--- config.mk ---
export PLATFORM = asap7
export DESIGN_NAME = rate_strobe_scheduler
export DESIGN_NICKNAME = d
export VERILOG_FILES = /design/src/rtl/rate_strobe_scheduler.sv
export SDC_FILE = /design/constraint.sdc
export NUM_CORES = 1
export LEC_CHECK = 0
export BUFFER_PORTS_ARGS = -buffer_cell BUFx2_ASAP7_75t_R
export CAP_MARGIN = 20
export CELL_PAD_IN_SITES_DETAIL_PLACEMENT = 1
export CELL_PAD_IN_SITES_GLOBAL_PLACEMENT = 1
export CORE_ASPECT_RATIO = 0.7
export CORE_UTILIZATION = 32
export CORNER = BC
export DETAILED_ROUTE_END_ITERATION = 7
export PLACE_DENSITY_LB_ADDON = 0.1
export SLEW_MARGIN = 20
export SYNTH_ARGS = -nofsm -noshare
export SYNTH_HDL_FRONTEND = slang
export SYNTH_SLANG_ARGS = --single-unit
--- constraint.sdc ---
# times in ps, capacitances in fF
create_clock -name clk -period 628 [get_ports clk]
set_input_delay 31.4 -clock clk [delete_from_list [all_inputs] [get_ports clk]]
set_output_delay 31.4 -clock clk [all_outputs]
set_load 5 [all_outputs]
--- src/rtl/rate_strobe_scheduler.sv ---
// rate_strobe_scheduler
//
// Single-clock replacement for a chain of ripple-clocked dividers. Each stage
// counts its parent's events (stage 0's parent is run, stage k's parent is
// stage k-1's internal tick) and strobes once every ratio[k] parent events.
// Strobes are one-cycle clock enables; all strobes produced on one edge
// coincide in the following cycle.
//
// Ratios are reprogrammed through a single-slot config port. A new ratio is
// applied only on an edge where the target stage wraps (or while run is low),
// so a stage never sees a truncated period.
//
// Config handshake: a request transfers on a rising clk edge where
// cfg_valid && cfg_ready. cfg_valid may stay high while cfg_ready is low; the
// request then transfers on the first cycle cfg_ready is high. cfg_ready is
// simply ~pending, so at most one accepted change is outstanding.
//
// Ports:
//   clk        system clock
//   reset      asynchronous, active-high reset
//   run        counting enable; low clears and holds all counters
//   cfg_valid  config request valid
//   cfg_ready  config slot free
//   cfg_stage  stage index to reprogram
//   cfg_ratio  new divide ratio (0 is stored as 1)
//   cfg_err    one-cycle pulse after accepting a request with a bad stage
//   stb        per-stage one-cycle clock-enable strobes
//   pending    an accepted ratio change has not yet been applied
module rate_strobe_scheduler #(
  parameter int N_STAGES      = 3,
  parameter int W             = 16,
  parameter int DEFAULT_RATIO = 2,
  localparam int SW = (N_STAGES > 1) ? $clog2(N_STAGES) : 1
) (
  input  logic                clk,
  input  logic                reset,
  input  logic                run,
  input  logic                cfg_valid,
  output logic                cfg_ready,
  input  logic [SW-1:0]       cfg_stage,
  input  logic [W-1:0]        cfg_ratio,
  output logic                cfg_err,
  output logic [N_STAGES-1:0] stb,
  output logic                pending
);

  logic [W-1:0]        cnt_q   [N_STAGES];
  logic [W-1:0]        cnt_d   [N_STAGES];
  logic [W-1:0]        ratio_q [N_STAGES];
  logic [W-1:0]        ratio_d [N_STAGES];
  logic [N_STAGES-1:0] stb_q, stb_d;
  logic                err_q, err_d;
  logic                pend_q, pend_d;
  logic [SW-1:0]       pstage_q, pstage_d;
  logic [W-1:0]        pratio_q, pratio_d;

  // par[k] is the parent event of stage k; par[k+1] is stage k's tick.
  logic [N_STAGES:0]   par;
  logic [N_STAGES-1:0] tick;
  logic                accept;
  logic                bad_stage;

  always_comb begin
    par[0] = run;
    for (int k = 0; k < N_STAGES; k++) begin
      tick[k]  = par[k] && (cnt_q[k] == ratio_q[k] - W'(1));
      par[k+1] = tick[k];
    end
  end

  assign accept    = cfg_valid && cfg_ready;
  assign bad_stage = (32'(cfg_stage) >= N_STAGES);

  always_comb begin
    cnt_d    = cnt_q;
    ratio_d  = ratio_q;
    pend_d   = pend_q;
    pstage_d = pstage_q;
    pratio_d = pratio_q;
    err_d    = 1'b0;
    // tick is already all-zero while run is low.
    stb_d    = tick;

    for (int k = 0; k < N_STAGES; k++) begin
      if (!run || tick[k]) begin
        cnt_d[k] = '0;
      end else if (par[k]) begin
        cnt_d[k] = cnt_q[k] + W'(1);
      end
      // The stage's counter wraps to 0 on this same edge, so the new ratio
      // governs the very next period while this wrap's strobe used the old one.
      if (pend_q && (pstage_q == SW'(k)) && (tick[k] || !run)) begin
        ratio_d[k] = pratio_q;
        pend_d     = 1'b0;
      end
    end

    // Cannot coincide with an apply: cfg_ready is low whenever pend_q is set.
    if (accept) begin
      if (bad_stage) begin
        err_d = 1'b1;
      end else begin
        pend_d   = 1'b1;
        pstage_d = cfg_stage;
        pratio_d = (cfg_ratio == '0) ? W'(1) : cfg_ratio;
      end
    end
  end

  always_ff @(posedge clk or posedge reset) begin
    if (reset) begin
      for (int k = 0; k < N_STAGES; k++) begin
        cnt_q[k]   <= '0;
        ratio_q[k] <= W'(DEFAULT_RATIO);
      end
      stb_q    <= '0;
      err_q    <= 1'b0;
      pend_q   <= 1'b0;
      pstage_q <= '0;
      pratio_q <= '0;
    end else begin
      for (int k = 0; k < N_STAGES; k++) begin
        cnt_q[k]   <= cnt_d[k];
        ratio_q[k] <= ratio_d[k];
      end
      stb_q    <= stb_d;
      err_q    <= err_d;
      pend_q   <= pend_d;
      pstage_q <= pstage_d;
      pratio_q <= pratio_d;
    end
  end

  assign cfg_ready = ~pend_q;
  assign cfg_err   = err_q;
  assign stb       = stb_q;
  assign pending   = pend_q;

endmodule

==> flow_results.org, run 1 <==
** Run status
- Run status :: finished clean

** Die
- From left edge to right edge, the die measures 23.96 microns.
- From bottom edge to top edge, the die measures 17.38 microns.
- Rows :: 56
- The region available for standard cell placement spans 331.5 sq um.
- For this configuration, the core starts out at a cell density of 0.3260.
- Die ar. :: 416.4 sq um
- Pin placement for this block handled 28 I/O pins.

** STA
- RSZ-0062 raised after global routing :: no
- Fin. Hold Viols :: 0
- For the final database, setup skew stands at 7.030 ps.
- Setup violators final :: 0
- The number of pins exceeding their max-slew limit in the final report was 0.
- Final Cycle Share :: 0.7114
- On the final layout, the worst hold slack is 4.026 ps.
- After routing, the total negative slack on setup checks comes to 0 ps.
- Fmax :: 2239 MHz
- Clock period minus final worst setup slack :: 446.7 ps
- Worst slew margin :: 0.3257
- Transition time at the pin with the least slew margin :: 215.8 ps

** Flow run
- MaxCap Viol Count :: 0

** Routing
- The first detailed-routing pass ran for 4 iterations.
- Wire length on M2 :: 1.242 mm
- Average wire per cell in the routed design :: 2.473 microns
- The highest metal layer carrying signal wires in the routed design is M5.
- The routed design uses 1.091 mm of M3 wire.
- In the routed design, unresolved DRC markers number 0.
- Drt initial violations :: 98
- Via count :: 7165
- Final wirelength :: 2.468 mm
- In this run the remaining antenna-violating nets after routing total 0.
- M4 WL post-DR :: 106 microns
- Drt via density :: 7.179

** Placement
- Routability congestion estimate :: 0.5914
- Once detailed placement completed, the half-perimeter wirelength came to 1.798 mm.
- Number of input and output port buffers inserted :: 27

** Global route
- Aggregate global routing overflow :: 0
- The first global-routing pass estimated 3.800 mm of wire.
- Aggregate global-route resource usage :: 0.07347
- Entering global routing, the biggest net connects 44 pins.
- Via count of the first global-routing pass :: 6644

** Worst setup path
- In this design, the stage delay of the slowest critical-path cell is 121 ps.
- Crit path cell chain :: AND3x1 > AND5x1 > XNOR2x2 > OR4x1 > OR4x1 > AOI211x1 > OR3x1 > OAI21x1
- Number of buffers and inverters on the critical path :: 0
- STA classifies the critical path endpoint as a register.
- The kind of cell with the highest combined delay along the critical path is simple AND/OR/NAND/NOR gates.
- Most frequent cell on the critical path :: OR4x1
- CP Data Arrival Time :: 488 ps
- The worst setup path is launched from a register.
- WP data required :: 669 ps
- Type of the worst setup path :: reg2reg
- For this design, the slowest cell found on the critical path is AOI211x1.
- Of all nets on the critical path, the largest fanout is 25.

** Hold path
- Class of the most critical hold timing path :: in2reg

** Pwr
- In this run the power spent charging and discharging nets is 0.4718 mW.
- Across the VDD grid, the largest voltage drop is 3.913 mV.
- Part of the total power dissipated in the clock network :: 0.314
- Internal power component :: 0.8529 mW
- Switching part of the total :: 0.3562
- Sequential cell fraction of total power :: 0.383
- Of the total power, combinational logic draws 0.303.
- Power Dens Cells :: 10590 nW/um^2
- Static leakage :: 67.38 nW

** Yosys
- Sequential fraction of the synthesis area :: 0.4174
- For this run, asynchronously set or reset flops after synthesis account for 1.000.
- Syn. warnings :: 1
- Top_reg_cell synth :: DFFASRHQNx1
- Cell Area, Synth :: 108.1 sq um
- By area the synthesized netlist is led by DFFASRHQNx1 42%, XNOR2x2 8.2%, AOI21x1 5.7%, AND2x2 4.9%, OA21x2 4.0%.
- The biggest area contributor in the post-synthesis netlist is DFFASRHQNx1.
- Register bit count reported by yosys :: 119
- The cell count after synthesis came out at 705.
- Top cell type's share of synthesized area :: 0.4174
- A synthesized cell averages 0.1533 sq um.
- Counting distinct cell types in the post-synthesis netlist gives 41.

** Clock tree
- TritonCTS built the clock tree.
- Total CTS buffers :: 17
- The clock passes through at most 2 buffers.
- Post-CTS setup buffers :: 0
- In this run, post-CTS repair resized a total of 0 instances.
- The H-tree was split into 4 levels.
- Root buf cell :: BUFx8
- After clock tree synthesis, the clock-pin slew on the worst setup and hold paths is 10 ps.
- Skew-Pair Late Insertion Delay :: 61 ps
- The clock drives 119 sinks.

** Cells and area
- Layout overhead on the synthesized area :: 15.76%
- Counting the fill cells in the layout gives 1842.
- Final net count :: 895
- The repair_antennas step left the layout with diodes totalling 0.
- In the final layout, the share of cells above drive strength 1 is 0.3702.
-- synthesized netlist by cell type (2+ instances only) --
master / n
OA21x2: 42
XNOR2x2: 55
AND3x1: 44
OA33x2: 3
AOI211x1: 5
NAND2x1: 45
AO22x1: 3
OR2x2: 20
AND2x2: 60
AOI21x1: 53
AO221x1: 2
OR4x1: 13
OA31x2: 2
BUFx3: 11
DFFASRHQNx1: 119
OA211x2: 7
XOR2x2: 23
NOR3x1: 3
AND5x1: 6
NAND3x1: 5
AND4x1: 25
OR3x1: 29
OR5x1: 12
AOI22x1: 5
OAI22x1: 2
AO211x2: 4
AND4x2: 2
BUFx2: 23
AO21x1: 9
BUFx6f: 6
OAI21x1: 16
INVx1: 33
NOR2x1: 10
-- layout by cell type (no fill, tap or decap), types with 3 or more instances in the layout --
master,instances
DFFASRHQNx1,119
TIEHIx1,119
BUFx2,70
AND2x2,60
XNOR2x2,55
AOI21x1,53
NAND2x1,45
AND3x1,44
OA21x2,42
INVx1,32
OR3x1,29
AND4x1,25
XOR2x2,23
OR2x2,20
BUFx16f,18
OAI21x1,16
OR4x1,13
OR5x1,12
NOR2x1,10
AO21x1,9
OA211x2,7
AND5x1,6
NAND3x1,5
AOI211x1,5
AOI22x1,5
INVx3,5
INVx4,5
INVx5,5
AO211x2,4
NOR3x1,3
OA33x2,3
AO22x1,3
-- power by group through the flow --
stage          sequential [mW]  combinational, mW  clock, mW
6_report                 0.508              0.401      0.416
5_1_grt                  0.517              0.419      0.433
4_1_cts                  0.509              0.402      0.422
3_5_place_dp             0.514              0.394          0
3_3_place_gp             0.513              0.387          0
2_1_floorplan            0.466              0.389          0
-- timing repair --
action | CTS | global route
setup endpoints to repair | 0 | 0
hold buffers | 42 | 0
hold endpoints to repair | 62 | 0
-- worst reg2reg max path, delay by kind of cell, from the launching register on --
family | cells | stage delay [ps]
xor+xnor | 1 | 22
compound gates | 2 | 144
simple gates | 5 | 212
flops | 1 | 53
-- path summary, 6_finish.rpt --
check	startpoint	endpoint	cells after the start	slack, ps
max in group asynchronous	reset	ratio_q[1]	6	533
max reg2reg	ratio_q[20]	pending	8	181
min reg2reg	ratio_q[47]	ratio_q[47]	1	42
min	cfg_stage[0]	pstage_q[1]	4	4
max	ratio_q[20]	pending	8	181
min in group asynchronous	reset	cnt_q[33]	5	11
-- cell families after synthesis --
| logic type | after synthesis | synth area share |
|---|---|---|
| buffers and inverters | 75 | 0.04938 |
| AO/OA/AOI/OAI | 155 | 0.1736 |
| other | 1 | 0.0004047 |
| XOR/XNOR | 78 | 0.1158 |
| flip-flops | 119 | 0.4174 |
| AND/OR/NAND/NOR | 277 | 0.2434 |
-- flip-flops by register name, summed over array words and instances, names as in the netlist --
register	count
pratio_q	16
pending	1
ratio_q	48
cnt_q	48
stb	3
pstage_q	2
cfg_err	1
-- per-layer routing --
layer	up-vias	track usage
M2	4229	0.1980
M4	35	0.02164
M7	-	0
M5	0	0.01256
M6	0	0
M3	217	0.1292
M1	2684	-
-- final cells by class --
cell class              count  area, sq um  share of cell area
tie cells                 119        5.205             0.04161
well taps                 112        3.266             0.02611
multi-input cells         510        57.58              0.4603
flip-flops and latches    119        45.11              0.3606
inverters                  33        1.473             0.01177
clock inverters            14        1.239            0.009907
repair buffers             73        5.847             0.04674
clock buffers              18        5.380             0.04301
-- metrics by stage --
| step | cell area, sq um | worst slack [ps] | power, mW | cells | util |
|---|---|---|---|---|---|
| after detailed placement | 115.4 | 191.2 | 0.9081 | 924 | 0.3482 |
| final | 125.1 | 181.3 | 1.325 | 998 | 0.3774 |
| after global routing | 125.1 | 167.7 | 1.369 | 998 | 0.3774 |
| after floorplan | 113.2 | 284.2 | 0.8546 | 823 | - |
| after global placement | 114.8 | 194.7 | 0.9001 | 922 | 0.3462 |
| after CTS | 125.1 | 188.9 | 1.334 | 998 | 0.3774 |
Power figures use the tool's default switching activity.
==> run 2, diff against run 1 <==
==> constraint.sdc (replaced) <==
# times in ps, capacitances in fF
create_clock -name clk -period 403 [get_ports clk]
set_input_delay 20.15 -clock clk [delete_from_list [all_inputs] [get_ports clk]]
set_output_delay 20.15 -clock clk [all_outputs]
set_load 5 [all_outputs]
==> flow_results.org, run 2 (synthesis gave the netlist of run 1 again) <==
** Routing
- The M2 wire length was 1.208 mm (-2.7%).
- Drt initial violations :: 124 (+27%)
- Residual DRC count :: 0 (unchanged)
- The remaining antenna violation count after routing was 0 (unchanged).
- The total routed wirelength was 2.534 mm (+2.7%).
- The total number of vias was 7352 (+2.6%).
- The final routed wire length divided by cell count came to 2.477 microns (+0.17%).
- The average vias per placed instance was 7.187 (+0.10%).
- The wire length on M4 was 119 microns (+12%).
- M3 Wirelength :: 1.169 mm (+7.1%)
- The total iterations of the first detailed-routing run was 4 (unchanged).

** Placement
- Worst slack, placed :: 43.67 ps (-147.6 ps)
- The final RePlAce weighted congestion was 0.5447 (-7.9%).
- Detailed placer's ending HPWL :: 1.840 mm (+2.3%)
- The number of port buffers was 27 (unchanged).
- Post-DP Area :: 116.2 sq um (+0.66%)

** Worst setup path
- WP data required :: 448 ps (-220 ps)
- The critical path is of the reg2reg type.
- The maximum single-stage delay on the critical path came to 53 ps (-68 ps).
- For this design, the slowest cell found on the critical path is DFFASRHQNx1.
- Crit path cell chain :: AND4x2 > AND5x1 > XNOR2x2 > OR4x1 > OR4x1 > BUFx3 > AO211x2 > XNOR2x2 > AND2x2
- Largest fanout of any net on the critical path :: 22 (-12%)
- The worst setup path is launched from a register.
- STA classifies the critical path endpoint as a register.
- The data arrival time at the worst-slack endpoint is 412 ps (-75 ps).

** STA
- The sum of negative setup slack came to 0 ps (unchanged).
- The post-layout minimum cycle time is 366.9 ps (-79.81 ps).
- The final setup violation count came to 0 (unchanged).
- The slack of the critical path came to 36.09 ps (-145.2 ps).
- Setup repair after global routing left no endpoint under its margin.
- Fmax :: 2725 MHz (+22%)
- Transition time at the pin with the least slew margin :: 98.86 ps (-116.9 ps)
- Final Max Slew Viols :: 0 (unchanged)
- The final setup skew was 7.988 ps (+0.9583 ps).
- The count of endpoints failing hold in the final timing report is 0 (unchanged).
- Worst slew margin :: 0.6911 (+0.3653)
- Final Cycle Share :: 0.9105 (+0.1991)

** Clock tree
- Hold-fix buffers at CTS :: 59 (+40%)
- TritonCTS built the clock tree.
- The quantity of gates resized following cts came to 0 (unchanged).
- Htree depth :: 4 (unchanged)
- The clock insertion delay at the later pin of the skew report came to 62 ps (about the same).
- Root buf cell :: BUFx8
- The number of buffers on the longest clock path is 2 (unchanged).
- The clock transition time at the flip-flop clock pins of the worst setup and hold paths was 9 ps (-2 ps).
- The number of buffers added by the clock tree synthesis step was 17 (unchanged).
- The CTS sink count came to 119 (unchanged).
- The count of buffers added by post-CTS timing repair for setup came to 0 (unchanged).

** Global route
- The first-pass GRT wire length is 3.910 mm (+2.9%).
- The via count of the first global-routing pass came to 6981 (+5.1%).
- The largest net degree at the start of global routing was 35 (-20%).
- Aggregate global-route resource usage :: 0.07562 (+0.002150)
- The remaining global-route overflow is 0 (unchanged).

** Die
- Overall die width :: 23.96 microns (unchanged)
- Number of top-level design ports :: 28 (unchanged)
- Rows :: 56 (unchanged)
- Placeable core region :: 331.5 sq um (unchanged)
- Initial core utilization :: 0.3260 (unchanged)
- The die extent in y is 17.38 microns (unchanged).
- The overall die area is 416.4 sq um (unchanged).

** Pwr
- The static leakage power was 69.99 nW (+3.9%).
- The switching fraction of total power is 0.3312 (-0.02496).
- The maximum ir drop on the vdd rail is 6.973 mV (+78%).
- The share of power burned in the clock network is 0.334 (+0.020).
- The sequential share of power was 0.359 (-0.024).
- The power density relative to cell area came to 17010 nW/um^2 (+61%).
- The logic gate share of total power was 0.307 (+0.004).
- The cell-internal power was 1.456 mW (+71%).
- The power dissipated by switching net loads came to 0.7210 mW (+53%).

** Cells and area
- Commonest cells after routing, fill and taps aside :: 119 x DFFASRHQNx1, 119 x TIEHIx1, 89 x BUFx2
- The fraction of final layout cells with drive strength greater than 1 was 0.3875 (+0.01728).
- The largest registers in the layout are cnt_q: 48 flops, ratio_q: 48 flops, pratio_q: 16 flops.
- Final net count :: 920 (+2.8%)
- Layout overhead on the synthesized area :: 18.40%
- The final instance area was 128.0 sq um (+2.3%).
- Antenna cell count :: 0 (unchanged)

** Hold path
- Class of the most critical hold timing path :: in2reg

** Flow run
- MaxCap Viol Count :: 0 (unchanged)

** Run status
- Run status :: finished clean
run 2: cell types whose count changed in the layout (fill, tap and decap cells not counted), sizes merged:
cell and change:
BUF +35, INV -10
run 2: final cells by class:
type	instances	area (sq um)
clock buffers	28	7.159
clock inverters	4	0.3208
fillers	1894	203.5
inverters	33	1.473
multi-input cells	510	57.58
flip-flops and latches	119	45.11
well taps	112	3.266
tie cells	119	5.205
repair buffers	98	7.844
run 2: critical path, delay by kind of cell (launching register included):
family,cells,cell delay (ps)
simple gates,5,165
xor+xnor,2,50
flops,1,53
compound gates,1,33
buf+inv,1,35
run 2: through the flow:
step,cells,power (mW),utilization,hold slack [ps]
after floorplan,823,1.332,-,19.61
after global placement,930,1.404,0.3485,34.87
after detailed placement,932,1.415,0.3505,35.34
after CTS,1023,2.187,0.3860,0.03612
after global routing,1023,2.246,0.3860,0.7992
final,1023,2.177,0.3860,2.376
run 2: layer usage:
metal	share of wire	vias to the layer above	track usage
M1	-	2734	-
M2	0.48	4365	0.1957
M3	0.46	223	0.1384
M4	0.047	30	0.02026
M5	0.014	0	0.01707
M6	0	0	0
M7	0	-	0
run 2: power by group through the flow:
stage | clock (mW) | combinational (mW) | sequential, mW
floorplan | 0 | 0.606 | 0.725
global placement | 0 | 0.615 | 0.789
detailed placement | 0 | 0.625 | 0.790
CTS | 0.734 | 0.669 | 0.784
global route | 0.752 | 0.699 | 0.795
finish | 0.727 | 0.669 | 0.781
run 2: path summary, 6_finish.rpt:
path / startpoint / to / slack (ps) / depth (start not counted)
hold reg to reg: ratio_q[31] / ratio_q[31] / 42 / 1
max in group asynchronous: reset / ratio_q[1] / 303 / 7
setup reg to reg: ratio_q[18] / cnt_q[12] / 36 / 9
setup / recovery: ratio_q[18] / cnt_q[12] / 36 / 9
hold / removal: cfg_stage[1] / pstage_q[1] / 2 / 4
min in group asynchronous: reset / cnt_q[25] / 5 / 5
